### config.mk
export PLATFORM = asap7
export DESIGN_NAME = load_store_unit
export DESIGN_NICKNAME = d
export VERILOG_FILES = /design/src/rtl/load_store_unit.sv
export SDC_FILE = /design/constraint.sdc
export NUM_CORES = 1
export LEC_CHECK = 0
export BUFFER_PORTS_ARGS = -buffer_cell BUFx3_ASAP7_75t_R
export CAP_MARGIN = 30
export CORE_MARGIN = 2
export CORE_UTILIZATION = 50
export CORNER = BC
export CTS_BUF_LIST = BUFx8_ASAP7_75t_R BUFx16f_ASAP7_75t_R
export CTS_CLUSTER_DIAMETER = 10
export DETAILED_ROUTE_END_ITERATION = 6
export PLACE_DENSITY = 0.77
export SYNTH_ARGS = -nofsm -noshare
export SYNTH_HDL_FRONTEND = slang
export SYNTH_SLANG_ARGS = --single-unit
### constraint.sdc
# times in ps, capacitances in fF
create_clock -name clk -period 220 [get_ports clk]
set_input_delay 11 -clock clk [delete_from_list [all_inputs] [get_ports clk]]
set_output_delay 11 -clock clk [all_outputs]
set_load 5 [all_outputs]
### src/rtl/load_store_unit.sv
// load_store_unit: initiator side of the word-only data-memory interface.
// Accepts one load/store request at a time and adds byte/halfword access:
// sign/zero extension on loads, read-modify-write for sub-word stores.
// Misaligned, illegal-funct3 and out-of-range requests complete with resp_err
// and make no memory access.
// Ports:
//   clk, rst_n                          clock, async active-low reset
//   req_valid/req_ready                 request handshake (ready only in IDLE)
//   req_store, req_funct3               operation and access size/extension
//   req_addr, req_wdata                 byte address, right-aligned store data
//   resp_valid, resp_rdata, resp_err    one-cycle completion pulse + result
//   mem_address, mem_writeData          word address and merged write word
//   mem_memWrite, mem_memRead           strobes, decoded from the state register
//   mem_readData                        combinational read data from memory
module load_store_unit #(
  parameter int unsigned MEM_BYTES = 4096
) (
  input  logic        clk,
  input  logic        rst_n,
  input  logic        req_valid,
  output logic        req_ready,
  input  logic        req_store,
  input  logic [2:0]  req_funct3,
  input  logic [31:0] req_addr,
  input  logic [31:0] req_wdata,
  output logic        resp_valid,
  output logic [31:0] resp_rdata,
  output logic        resp_err,
  output logic [31:0] mem_address,
  output logic [31:0] mem_writeData,
  output logic        mem_memWrite,
  output logic        mem_memRead,
  input  logic [31:0] mem_readData
);

  typedef enum logic [1:0] {
    S_IDLE = 2'd0,
    S_RD   = 2'd1,
    S_WR   = 2'd2,
    S_RESP = 2'd3
  } state_t;

  state_t      r_state;
  logic [31:0] r_addr;
  logic [15:0] r_wdata;
  logic [2:0]  r_funct3;
  logic        r_store;
  logic [31:0] r_mem_wdata;
  logic [31:0] r_resp_rdata;
  logic        r_resp_err;

  logic        w_illegal;
  logic        w_misaligned;
  logic        w_out_of_range;
  logic        w_err;
  logic [4:0]  w_byte_shamt;
  logic [4:0]  w_half_shamt;
  logic [31:0] w_lane;
  logic [31:0] w_load_data;
  logic [31:0] w_lane_mask;
  logic [31:0] w_lane_data;
  logic [31:0] w_merged;

  // Request checks on the live request inputs, used only at the accept edge.
  assign w_illegal      = (req_funct3 == 3'b011) || (req_funct3[2:1] == 2'b11) ||
                          (req_funct3[2] && req_store);
  assign w_misaligned   = ((req_funct3[1:0] == 2'b01) && req_addr[0]) ||
                          ((req_funct3[1:0] == 2'b10) && (req_addr[1:0] != 2'b00));
  assign w_out_of_range = (req_addr >= 32'(MEM_BYTES));
  assign w_err          = w_illegal || w_misaligned || w_out_of_range;

  assign w_byte_shamt = {r_addr[1:0], 3'b000};
  assign w_half_shamt = {r_addr[1], 4'b0000};

  // Load lane extraction: bring the addressed lane down to bit 0, then extend.
  always_comb begin
    w_lane      = 32'h0;
    w_load_data = mem_readData;
    case (r_funct3)
      3'b000: begin
        w_lane      = mem_readData >> w_byte_shamt;
        w_load_data = {{24{w_lane[7]}}, w_lane[7:0]};
      end
      3'b001: begin
        w_lane      = mem_readData >> w_half_shamt;
        w_load_data = {{16{w_lane[15]}}, w_lane[15:0]};
      end
      3'b100: begin
        w_lane      = mem_readData >> w_byte_shamt;
        w_load_data = {24'h0, w_lane[7:0]};
      end
      3'b101: begin
        w_lane      = mem_readData >> w_half_shamt;
        w_load_data = {16'h0, w_lane[15:0]};
      end
      default: begin
        w_lane      = 32'h0;
        w_load_data = mem_readData;
      end
    endcase
  end

  // Sub-word store merge: replace one byte or halfword lane of the read word.
  always_comb begin
    if (r_funct3[0]) begin
      w_lane_mask = 32'h0000_FFFF << w_half_shamt;
      w_lane_data = {16'h0, r_wdata} << w_half_shamt;
    end else begin
      w_lane_mask = 32'h0000_00FF << w_byte_shamt;
      w_lane_data = {24'h0, r_wdata[7:0]} << w_byte_shamt;
    end
    w_merged = (mem_readData & ~w_lane_mask) | (w_lane_data & w_lane_mask);
  end

  // Request FSM; reset aborts any access in flight.
  always_ff @(posedge clk or negedge rst_n) begin
    if (!rst_n) begin
      r_state      <= S_IDLE;
      r_addr       <= 32'h0;
      r_wdata      <= 16'h0;
      r_funct3     <= 3'b000;
      r_store      <= 1'b0;
      r_mem_wdata  <= 32'h0;
      r_resp_rdata <= 32'h0;
      r_resp_err   <= 1'b0;
    end else begin
      case (r_state)
        S_IDLE: begin
          if (req_valid) begin
            r_addr   <= req_addr;
            r_wdata  <= req_wdata[15:0];
            r_funct3 <= req_funct3;
            r_store  <= req_store;
            if (w_err) begin
              r_resp_err   <= 1'b1;
              r_resp_rdata <= 32'h0;
              r_state      <= S_RESP;
            end else if (req_store && (req_funct3 == 3'b010)) begin
              r_mem_wdata <= req_wdata;
              r_state     <= S_WR;
            end else begin
              r_state <= S_RD;
            end
          end
        end
        S_RD: begin
          if (r_store) begin
            r_mem_wdata <= w_merged;
            r_state     <= S_WR;
          end else begin
            r_resp_rdata <= w_load_data;
            r_resp_err   <= 1'b0;
            r_state      <= S_RESP;
          end
        end
        S_WR: begin
          r_resp_rdata <= 32'h0;
          r_resp_err   <= 1'b0;
          r_state      <= S_RESP;
        end
        S_RESP:  r_state <= S_IDLE;
        default: r_state <= S_IDLE;
      endcase
    end
  end

  assign req_ready     = (r_state == S_IDLE);
  assign resp_valid    = (r_state == S_RESP);
  assign resp_rdata    = r_resp_rdata;
  assign resp_err      = r_resp_err;
  assign mem_address   = {r_addr[31:2], 2'b00};
  assign mem_writeData = r_mem_wdata;
  assign mem_memRead   = (r_state == S_RD);
  assign mem_memWrite  = (r_state == S_WR);

endmodule

==> summary.md, run 1 <==
| Metric | Value |
|---|---|
| Initial DRC count | `317` |
| Min Tclk post-route | `213 ps` |
| Top post-synthesis cells by area | `DFFASRHQNx1 45%, NOR2x1 6.9%, AO21x1 6.0%` |
| Wire length on M4 | `480 um` |
| P_leak | `74.2 nW` |
| Slew Limit Fails | `0` |
| Reg-to-Reg Start | `r_addr[0]` |
| CTS sink cnt | `119` |
| CTS Root Cell | `BUFx8` |
| Commonest cells in the netlist | `128 x INVx1, 119 x DFFASRHQNx1, 79 x NOR2x1` |
| TritonCTS clock tree | `built` |
| First-pass GRT wire length | `4.52 mm` |
| Startpoint Class | `register` |
| Share of the synthesized area in the top cell type | `45.2%` |
| CP cell instances | `INVx1, AND3x1, AOI221x1, BUFx3, OA21x2, OAI22x1, BUFx2` |
| Most used DFF post-synth | `DFFASRHQNx1` |
| Post-synthesis area per instance | `0.135 um^2` |
| Final hold viol count | `0` |
| Final instance area | `148 um^2` |
| Outcome | `finished, final reports clean` |
| Worst-Skew Late Latency | `58 ps` |
| Relative slew margins | `58.1%` |
| Row cnt | `51` |
| Final Wtd Congestion | `0.623` |
| Hold path depth | `5` |
| Synth cell types | `30` |
| Least-Margin Pin Slew | `134 ps` |
| Unrepaired setup endpoints after global routing | `false` |
| Final setup vio count | `0` |
| Critical path capture point type | `register` |
| DIE AREA | `329 um^2` |
| Area Overhead vs Synth | `48.7%` |
| Nets | `1393` |
| Fin Setup TNS | `0 ps` |
| Residual DRC | `0` |
| Seq cells post-synth | `119` |
| Vias per Instance | `6.76` |
| Drt pass-1 iters | `4` |
| Max_cap viols | `0` |
| GR Overflow Total | `0` |
| Reg2Reg Depth | `7` |
| Hold path startpoint | `req_addr[14]` |
| Worst clock skew | `3.84 ps` |
| PD cells | `45400 nW/um^2` |
| Crit path DAT | `256 ps` |
| Routed len/inst | `2.18 um` |
| Remaining antenna violation count after routing | `0` |
| CP max stage cell | `DFFASRHQNx1` |
| Global Route Usage Sum | `10.8%` |
| Fraction of layout cells with a size suffix above 1 | `46.5%` |
| R2R Path End | `resp_rdata[11]` |
| Vias | `9496` |
| Mapped Cells | `739` |
| Die H | `18.1 um` |
| Inserted Diodes | `0` |
| Worst Hold Class | `in2reg` |
| Worst-path clk slew | `12 ps` |
| Max VDD drop | `13.6 mV` |
| Die Width | `18.1 um` |
| Largest net degree at the start of global routing | `59` |
| Clock Tree Buf Depth | `2` |
| Final HPWL DP | `2.16 mm` |
| CP max stage delay | `63 ps` |
| Reg-to-reg slack, setup | `7 ps` |
| Routed wire length | `3.06 mm` |
| Tcrit/Tclk final | `96.7%` |
| Worst Hold End | `r_addr[14]` |
| Placed inst area | `122 um^2` |
| Worst EP required | `264 ps` |
| # H-tree levels | `4` |
| Setup Buffers After CTS | `0` |
| Sequential area share after synthesis | `45.2%` |
| Initial Utilization | `51.7%` |
| Mapped cell area | `99.9 um^2` |
| Port Buf Inserts | `201` |
| Crit Path Class | `reg2reg` |
| Most numerous cell in the Yosys netlist | `INVx1` |
| Async SR Flop Fraction | `100%` |
| Wl on M2 | `943 um` |
| IO Pins | `204` |
| M3 WL | `1.49 mm` |
| Core ar. | `193 um^2` |
| Synth area leader | `DFFASRHQNx1` |
| Max Clk Rate | `4700 MHz` |
| Worst-path fanout max | `10` |
| CTS Buf Count | `17` |
| Warnings, synthesis | `1` |
| # fillers | `929` |
| Vias in the first global route | `8549` |
==> per-layer routing <==
| metal | global-route usage (%) | share of wire, % |
|---|---|---|
| M5 | 3.41 | 5.0 |
| M4 | 4.30 | 16 |
| M6 | 0 | 0 |
| M3 | 21.7 | 48 |
| M2 | 23.4 | 31 |
| M7 | 0 | 0 |
==> power by group <==
group,leakage (nW),internal [W],switching [W]
clock network,6.51,0.000739,0.000467
logic,54.3,0.00177,0.00205
registers,13.4,0.00138,0.000328
==> cell type report <==
class	instances	area, um^2	area share [%]
Sequential cell	119	45.1	30.4
Multi-Input combinational cell	402	42.4	28.5
Clock inverter	15	1.66	1.12
Tap cell	102	2.97	2.00
Timing Repair Buffer	499	40.0	27.0
Tie cell	121	5.29	3.57
Inverter	130	5.73	3.86
Clock buffer	17	5.31	3.58
==> stage by stage <==
| stage | total power [W] | cells | hold slack [ps] | util, % | setup slack (ps) |
|---|---|---|---|---|---|
| finish | 0.00674 | 1405 | 0.0278 | 76.8 | 7.34 |
| global placement | 0.00513 | 1103 | 24.9 | 63.0 | 19.5 |
| detailed placement | 0.00516 | 1103 | 25.1 | 63.0 | 19.1 |
| CTS | 0.00670 | 1364 | -18.9 | 75.2 | 2.35 |
| global route | 0.00693 | 1405 | -0.0766 | 76.8 | 0.579 |
| floorplan | 0.00443 | 858 | -5.90 | - | 18.0 |
==> sequential cells by signal, indices dropped and copies added, names as in the netlist <==
name	count
mem_writeData	32
r_store	1
r_state	2
resp_err	1
resp_rdata	32
r_addr	32
r_funct3	3
r_wdata	16
==> cell usage in the layout (no fill, tap or decap), drive strengths merged, types with 8 or more instances in the layout <==
cell         n
NOR2        79
OR3         11
OR4          9
OA33        16
OA21        36
AO32        16
OAI21       23
INV        144
TIEHI      119
OAI22       24
BUF        516
AND3        41
AO221       40
OA211        9
AND2         8
NAND2       15
AO21        68
DFFASRHQN  119
==> critical path, delay by kind of cell, from the launching register on <==
kind	cells	cell delay, ps
compound gates	3	42
buf+inv	3	67
flops	1	63
simple gates	1	24
==> cell families (layout without fill, tap and decap cells) <==
logic type / Yosys count / in the layout / share of synthesized area (%)
buffers and inverters: 216 / 661 / 12.3
other: 2 / 121 / 0.0876
AOI/OAI and AO/OA: 235 / 235 / 27.4
and+or+nand+nor: 167 / 167 / 15.0
DFF: 119 / 119 / 45.2
==> what timing repair did <==
item | 4_1_cts | 5_1_grt
gates resized for setup | 0 | 1
hold buffers | 229 | 41
setup endpoints to repair | 0 | 1
endpoints found under the hold margin | 157 | 31
==> worst max-delay path by stage <==
stage | slack [ps] | endpoint | start
2_1_floorplan | 18 | mem_writeData[10] | r_state[0]
3_3_place_gp | 20 | mem_writeData[25] | r_state[0]
3_5_place_dp | 19 | mem_writeData[25] | r_state[0]
4_1_cts | 2 | mem_memRead | r_state[0]
5_1_grt | 0.6 | mem_writeData[25] | r_state[0]
6_report | 7 | resp_rdata[11] | r_addr[0]
Note: power is estimated with default switching activity, not from simulation.
==> run 2, diff against run 1 <==
--- a/config.mk
+++ b/config.mk
@@ -8,12 +8,12 @@
 export BUFFER_PORTS_ARGS = -buffer_cell BUFx3_ASAP7_75t_R
 export CAP_MARGIN = 30
 export CORE_MARGIN = 2
-export CORE_UTILIZATION = 50
+export CORE_UTILIZATION = 55
 export CORNER = BC
 export CTS_BUF_LIST = BUFx8_ASAP7_75t_R BUFx16f_ASAP7_75t_R
 export CTS_CLUSTER_DIAMETER = 10
 export DETAILED_ROUTE_END_ITERATION = 6
-export PLACE_DENSITY = 0.77
+export PLACE_DENSITY = 0.83
 export SYNTH_ARGS = -nofsm -noshare
 export SYNTH_HDL_FRONTEND = slang
 export SYNTH_SLANG_ARGS = --single-unit
==> run 2 against run 1 <==
Largest power group unchanged. Die area is 7.1% lower. Sequential share of layout area is 0.089 points lower. Design area grew 0.29%. Combinational power increased by 1%. Sequential power barely moved. The flow now finishes with violations (negative hold slack).
==> summary.md, run 2 (same netlist as run 1, synthesis figures left out) <==
| Metric | Value |
|---|---|
| DIE AREA | `305 um^2 (was 329 um^2)` |
| Final HPWL DP | `2.09 mm (was 2.16 mm)` |
| Worst clock skew | `8.66 ps (was 3.84 ps)` |
| CP Depth | `5 (was 7)` |
| Slew Limit Fails | `0 (unchanged)` |
| Initial DRC count | `433 (was 317)` |
| Worst path bufs/invs | `1 (was 3)` |
| Hold path depth | `5 (unchanged)` |
| Placed Cells | `1098 (was 1103)` |
| Clock Tree Buf Depth | `2 (unchanged)` |
| Worst-Skew Late Latency | `61 ps (was 58 ps)` |
| Crit. Startpoint | `r_store (was r_addr[0])` |
| CTS sink cnt | `119 (unchanged)` |
| Final hold viol count | `1 (was 0)` |
| Routed wire length | `3.24 mm (was 3.06 mm)` |
| Worst-path fanout max | `16 (was 10)` |
| Violated checks | `negative hold slack` |
| Global Route Usage Sum | `12.1% (was 10.8%)` |
| Port Buf Inserts | `201 (unchanged)` |
| Final setup margin | `4.04 ps (was 7.34 ps)` |
| Drt pass-1 iters | `5 (was 4)` |
| Largest net degree at the start of global routing | `44 (was 59)` |
| Row cnt | `49 (was 51)` |
| CTS Root Cell | `BUFx8 (unchanged)` |
| Post-Layout Cell Count | `1411 (was 1405)` |
| # resized after CTS | `0 (unchanged)` |
| Fraction of layout cells with a size suffix above 1 | `46.8% (was 46.5%)` |
| Worst EP required | `265 ps (was 264 ps)` |
| Outcome | `complete, but fails checks (was finished, final reports clean)` |
| Area Overhead vs Synth | `49.1% (was 48.7%)` |
| Nets | `1403 (was 1393)` |
| Relative slew margins | `51.5% (was 58.1%)` |
| IO Pins | `204 (unchanged)` |
| Crit path DAT | `261 ps (was 256 ps)` |
| Crit Path Class | `reg2reg (unchanged)` |
| Vias | `9794 (was 9496)` |
| Fin Setup TNS | `0 ps (unchanged)` |
| Core ar. | `177 um^2 (was 193 um^2)` |
| First-pass GRT wire length | `4.65 mm (was 4.52 mm)` |
| CP cell instances | `INVx1, AND3x1, NOR2x1, NOR3x1, OA33x2 (was INVx1, AND3x1, AOI221x1, BUFx3, OA21x2, OAI22x1, BUFx2)` |
| Worst-path clk slew | `10 ps (was 12 ps)` |
| # fillers | `678 (was 929)` |
| Pre-CTS WS | `8.01 ps (was 19.1 ps)` |
| Worst Hold Class | `in2reg (unchanged)` |
| Vias per Instance | `6.94 (was 6.76)` |
| Final setup vio count | `0 (unchanged)` |
| Critical path capture point type | `register (unchanged)` |
| Post-layout util | `84.0% (was 76.8%)` |
| CP max stage cell | `DFFASRHQNx1 (unchanged)` |
| Die H | `17.5 um (was 18.1 um)` |
| Reg-to-Reg Start | `r_store (was r_addr[0])` |
| TritonCTS clock tree | `built (unchanged)` |
| Residual DRC | `0 (unchanged)` |
| CTS Buf Count | `17 (unchanged)` |
| GR Overflow Total | `0 (unchanged)` |
| Most common cell after layout, fill and taps aside | `BUFx2 (unchanged)` |
| Die Width | `17.5 um (was 18.1 um)` |
| Remaining antenna violation count after routing | `0 (unchanged)` |
| Routed len/inst | `2.30 um (was 2.18 um)` |
| PD cells | `45500 nW/um^2 (was 45400 nW/um^2)` |
| # H-tree levels | `4 (unchanged)` |
| Commonest cells after routing, fill and taps aside | `280 x BUFx2, 221 x BUFx3, 129 x INVx1 (was 270 x BUFx2, 224 x BUFx3, 128 x INVx1)` |
| Unrepaired setup endpoints after global routing | `false (unchanged)` |
| Max_cap viols | `0 (unchanged)` |
| Crit path max-delay family | `simple AND/OR/NAND/NOR gates (was buffers and inverters)` |
| Initial Utilization | `56.4% (was 51.7%)` |
| Tcrit/Tclk final | `98.2% (was 96.7%)` |
| CP endpoint | `mem_writeData[25] (was resp_rdata[11])` |
| Min Tclk post-route | `216 ps (was 213 ps)` |
| CP max stage delay | `54 ps (was 63 ps)` |
| Max VDD drop | `14.4 mV (was 13.6 mV)` |
| P_leak | `74.7 nW (was 74.2 nW)` |
| Startpoint Class | `register (unchanged)` |
| Reg-to-reg slack, setup | `4 ps (was 7 ps)` |
| Max Clk Rate | `4630 MHz (was 4700 MHz)` |
| Least-Margin Pin Slew | `155 ps (was 134 ps)` |
| Inserted Diodes | `0 (unchanged)` |
| R2R Path End | `mem_writeData[25] (was resp_rdata[11])` |
| Reg2Reg Depth | `5 (was 7)` |
| Vias in the first global route | `8485 (was 8549)` |
| Final Wtd Congestion | `0.602 (was 0.623)` |
| Worst Hold Slack | `-0.154 ps (was 0.0278 ps)` |
==> run 2: power breakdown <==
part	total, W	leakage [nW]	switching (W)	internal [W]
registers	0.00172	13.4	0.000339	0.00138
clock network	0.00118	6.34	0.000422	0.000761
logic	0.00387	55.0	0.00209	0.00178
==> run 2: repair_timing <==
| action | CTS | global route |
|---|---|---|
| endpoints found under the hold margin | 158 | 44 |
| setup endpoints to repair | 1 | 0 |
| setup buffers | 1 | 0 |
| hold buffers | 227 | 53 |
==> run 2: how the worst min path moves through the flow <==
| stage | startpoint | to | slack [ps] |
|---|---|---|---|
| 2_1_floorplan | rst_n | mem_writeData[0] | -6 |
| 3_3_place_gp | req_addr[4] | r_addr[4] | 25 |
| 3_5_place_dp | req_addr[6] | r_addr[6] | 25 |
| 4_1_cts | mem_readData[16] | resp_rdata[16] | -18 |
| 5_1_grt | req_addr[23] | r_addr[23] | 0.3 |
| 6_report | req_addr[28] | r_addr[28] | -0.2 |
==> run 2: cell type report <==
class,instances,area [um^2],share of cell area (%)
sequential,119,45.1,30.3
multi-input combinational,402,42.4,28.4
timing repair buffer,509,40.9,27.5
inverter,130,5.72,3.84
clock buffer,19,5.66,3.80
tie,121,5.29,3.55
tap,98,2.86,1.92
clock inverter,13,0.977,0.656
==> run 2: layer usage <==
metal / share of wire, % / routed length [um] / GRT usage (%)
M2: 26 / 845 / 25.2
M3: 50 / 1610 / 24.3
M4: 19 / 601 / 5.22
M5: 5.7 / 185 / 4.51
M6: 0 / 0 / 0
M7: 0 / 0 / 0
==> run 2: worst register-to-register path, delay by kind of cell (launching register included) <==
family,cells,stage delay [ps]
AOI/OAI and AO/OA,1,39
buffers and inverters,1,16
DFF,1,54
and+or+nand+nor,3,92
==> run 2: per-stage QoR <==
step / total power (W) / area (um^2)
floorplan: 0.00443 / 105
global placement: 0.00513 / 122
detailed placement: 0.00515 / 122
CTS: 0.00668 / 145
global route: 0.00696 / 149
finish: 0.00678 / 149
==> run 3, diff against run 2 <==
--- a/config.mk
+++ b/config.mk
@@ -7,13 +7,15 @@
 export LEC_CHECK = 0
 export BUFFER_PORTS_ARGS = -buffer_cell BUFx3_ASAP7_75t_R
 export CAP_MARGIN = 30
+export CORE_ASPECT_RATIO = 1.1
 export CORE_MARGIN = 2
 export CORE_UTILIZATION = 55
 export CORNER = BC
 export CTS_BUF_LIST = BUFx8_ASAP7_75t_R BUFx16f_ASAP7_75t_R
 export CTS_CLUSTER_DIAMETER = 10
 export DETAILED_ROUTE_END_ITERATION = 6
-export PLACE_DENSITY = 0.83
+export MAX_ROUTING_LAYER = M5
+export PLACE_DENSITY_LB_ADDON = 0.12
 export SYNTH_ARGS = -nofsm -noshare
 export SYNTH_HDL_FRONTEND = slang
 export SYNTH_SLANG_ARGS = --single-unit
==> run 3 against run 2 <==
The run now ends clean. Clock skew decreased by 4.4 ps. Routed wire length shrank 5.0%. Clock-buffer cell count decreased by 1. Sequential power is essentially flat. Non-clock buffer count decreased by 17. Utilization decreased by 0.054 points. Sequential share of layout area is 0.31 points higher.
==> summary.md, run 3 (same netlist as run 1, synthesis figures left out) <==
| Metric | Value |
|---|---|
| Commonest cells after routing, fill and taps aside | `268 x BUFx2, 217 x BUFx3, 132 x INVx1 (was 280 x BUFx2, 221 x BUFx3, 129 x INVx1)` |
| Initial Utilization | `56.9% (was 56.4%)` |
| CTS sink cnt | `119 (unchanged)` |
| Routed wire length | `3.08 mm (was 3.24 mm)` |
| Vias | `9604 (was 9794)` |
| Initial DRC count | `355 (was 433)` |
| Final setup vio count | `0 (unchanged)` |
| Remaining antenna violation count after routing | `0 (unchanged)` |
| DIE AREA | `305 um^2 (about the same)` |
| Slew Limit Fails | `0 (unchanged)` |
| Largest net degree at the start of global routing | `81 (was 44)` |
| Row cnt | `51 (was 49)` |
| Least-Margin Pin Slew | `134 ps (was 155 ps)` |
| Critical path capture point type | `register (unchanged)` |
| P_leak | `73.5 nW (was 74.7 nW)` |
| Area Overhead vs Synth | `47.6% (was 49.1%)` |
| Drt pass-1 iters | `5 (unchanged)` |
| Nets | `1386 (was 1403)` |
| Outcome | `finished, final reports clean (was complete, but fails checks)` |
| Vias in the first global route | `8567 (was 8485)` |
| Crit path DAT | `269 ps (was 261 ps)` |
| Die H | `18.1 um (was 17.5 um)` |
| Fin Setup TNS | `0 ps (unchanged)` |
| Max VDD drop | `12.2 mV (was 14.4 mV)` |
| Final HPWL DP | `2.05 mm (was 2.09 mm)` |
| Inserted Diodes | `0 (unchanged)` |
| Residual DRC | `0 (unchanged)` |
| CTS Buf Count | `17 (unchanged)` |
| Most common cell after layout, fill and taps aside | `BUFx2 (unchanged)` |
| PD cells | `45400 nW/um^2 (was 45500 nW/um^2)` |
| Tcrit/Tclk final | `98.7% (was 98.2%)` |
| Relative slew margins | `58.3% (was 51.5%)` |
| GR Overflow Total | `0 (unchanged)` |
| Final hold viol count | `0 (was 1)` |
| Clock Tree Buf Depth | `2 (unchanged)` |
| Vias per Instance | `6.87 (was 6.94)` |
| Worst-path fanout max | `80 (was 16)` |
| Crit Path Class | `reg2reg (unchanged)` |
| Routed len/inst | `2.20 um (was 2.30 um)` |
| Final setup margin | `2.81 ps (was 4.04 ps)` |
| Worst-path clk slew | `9 ps (was 10 ps)` |
| # H-tree levels | `4 (unchanged)` |
| Worst-Skew Late Latency | `58 ps (was 61 ps)` |
| Port Buf Inserts | `201 (unchanged)` |
| Global Route Usage Sum | `15.2% (was 12.1%)` |
| Placed inst area | `121 um^2 (was 122 um^2)` |
| IO Pins | `204 (unchanged)` |
| First-pass GRT wire length | `4.53 mm (was 4.65 mm)` |
| Worst Hold Class | `in2reg (unchanged)` |
| Worst clock skew | `4.22 ps (was 8.66 ps)` |
| Worst EP required | `272 ps (was 265 ps)` |
| Final Wtd Congestion | `0.650 (was 0.602)` |
| Max Clk Rate | `4600 MHz (was 4630 MHz)` |
| Hold path depth | `4 (was 5)` |
| CTS Root Cell | `BUFx8 (unchanged)` |
| Worst Hold Slack | `0.605 ps (was -0.154 ps)` |
| Startpoint Class | `register (unchanged)` |
| Max_cap viols | `0 (unchanged)` |
| Reg2Reg Depth | `6 (was 5)` |
| TritonCTS clock tree | `built (unchanged)` |
| Fraction of layout cells with a size suffix above 1 | `46.0% (was 46.8%)` |
| Final instance area | `147 um^2 (was 149 um^2)` |
| Pre-CTS WS | `13.6 ps (was 8.01 ps)` |
| Min Tclk post-route | `217 ps (was 216 ps)` |
| Die Width | `16.8 um (was 17.5 um)` |
| Core ar. | `175 um^2 (was 177 um^2)` |
[run 3: power by group]
part / internal [W] / leakage (nW) / total (W) / switching, W
logic: 0.00177 / 54.1 / 0.00384 / 0.00208
registers: 0.00138 / 13.4 / 0.00171 / 0.000329
clock network: 0.000733 / 6.01 / 0.00113 / 0.000397
total: 0.00389 / 73.5 / 0.00669 / 0.00280
[run 3: per-stage QoR]
step | utilization [%] | cells | power, W
5_1_grt | 84.0 | 1397 | 0.00687
6_report | 84.0 | 1397 | 0.00669
3_3_place_gp | 69.1 | 1097 | 0.00512
2_1_floorplan | - | 858 | 0.00443
4_1_cts | 82.2 | 1355 | 0.00661
3_5_place_dp | 69.1 | 1097 | 0.00514
[run 3: timing repair]
| action | CTS | global route |
|---|---|---|
| hold endpoints to repair | 236 | 30 |
| setup buffers | 0 | 1 |
| hold buffers | 227 | 41 |
| pin swaps | 0 | 0 |
| resized for setup | 1 | 1 |
| setup endpoints to repair | 1 | 19 |
[run 3: final timing paths]
check	start	end	slack (ps)
hold reg to reg	resp_rdata[0]	resp_rdata[0]	38
max in group asynchronous	rst_n	resp_err	179
hold / removal	req_wdata[22]	mem_writeData[22]	0.6
setup / recovery	r_state[0]	r_addr[25]	3
setup reg to reg	r_state[0]	r_addr[25]	3
min in group asynchronous	rst_n	resp_rdata[30]	3
[run 3: worst max-delay path: stages, from the launching register on]
cell	delay, ps
DFFASRHQNx1	44
BUFx3	19
AND3x2	25
BUFx6f	35
NOR2x1	20
AO21x1	20
BUFx2	14
[run 3: final cells by class]
| type | count | area (um^2) |
|---|---|---|
| flip-flops and latches | 119 | 45.1 |
| multi-input cells | 402 | 42.4 |
| repair buffers | 492 | 39.5 |
| fillers | 777 | 28.1 |
| inverters | 130 | 5.72 |
| clock buffers | 18 | 5.48 |
| tie cells | 121 | 5.29 |
| well taps | 102 | 2.97 |
| clock inverters | 13 | 0.816 |
[run 3: routing by layer]
metal  up-vias  wire (um)  GRT usage [%]
M1        3481          -              -
M2        5016        897           22.8
M3         938       1550           24.8
M4         169        444           5.06
M5           0        192           4.20
M6           0          0              -
M7           -          0              -
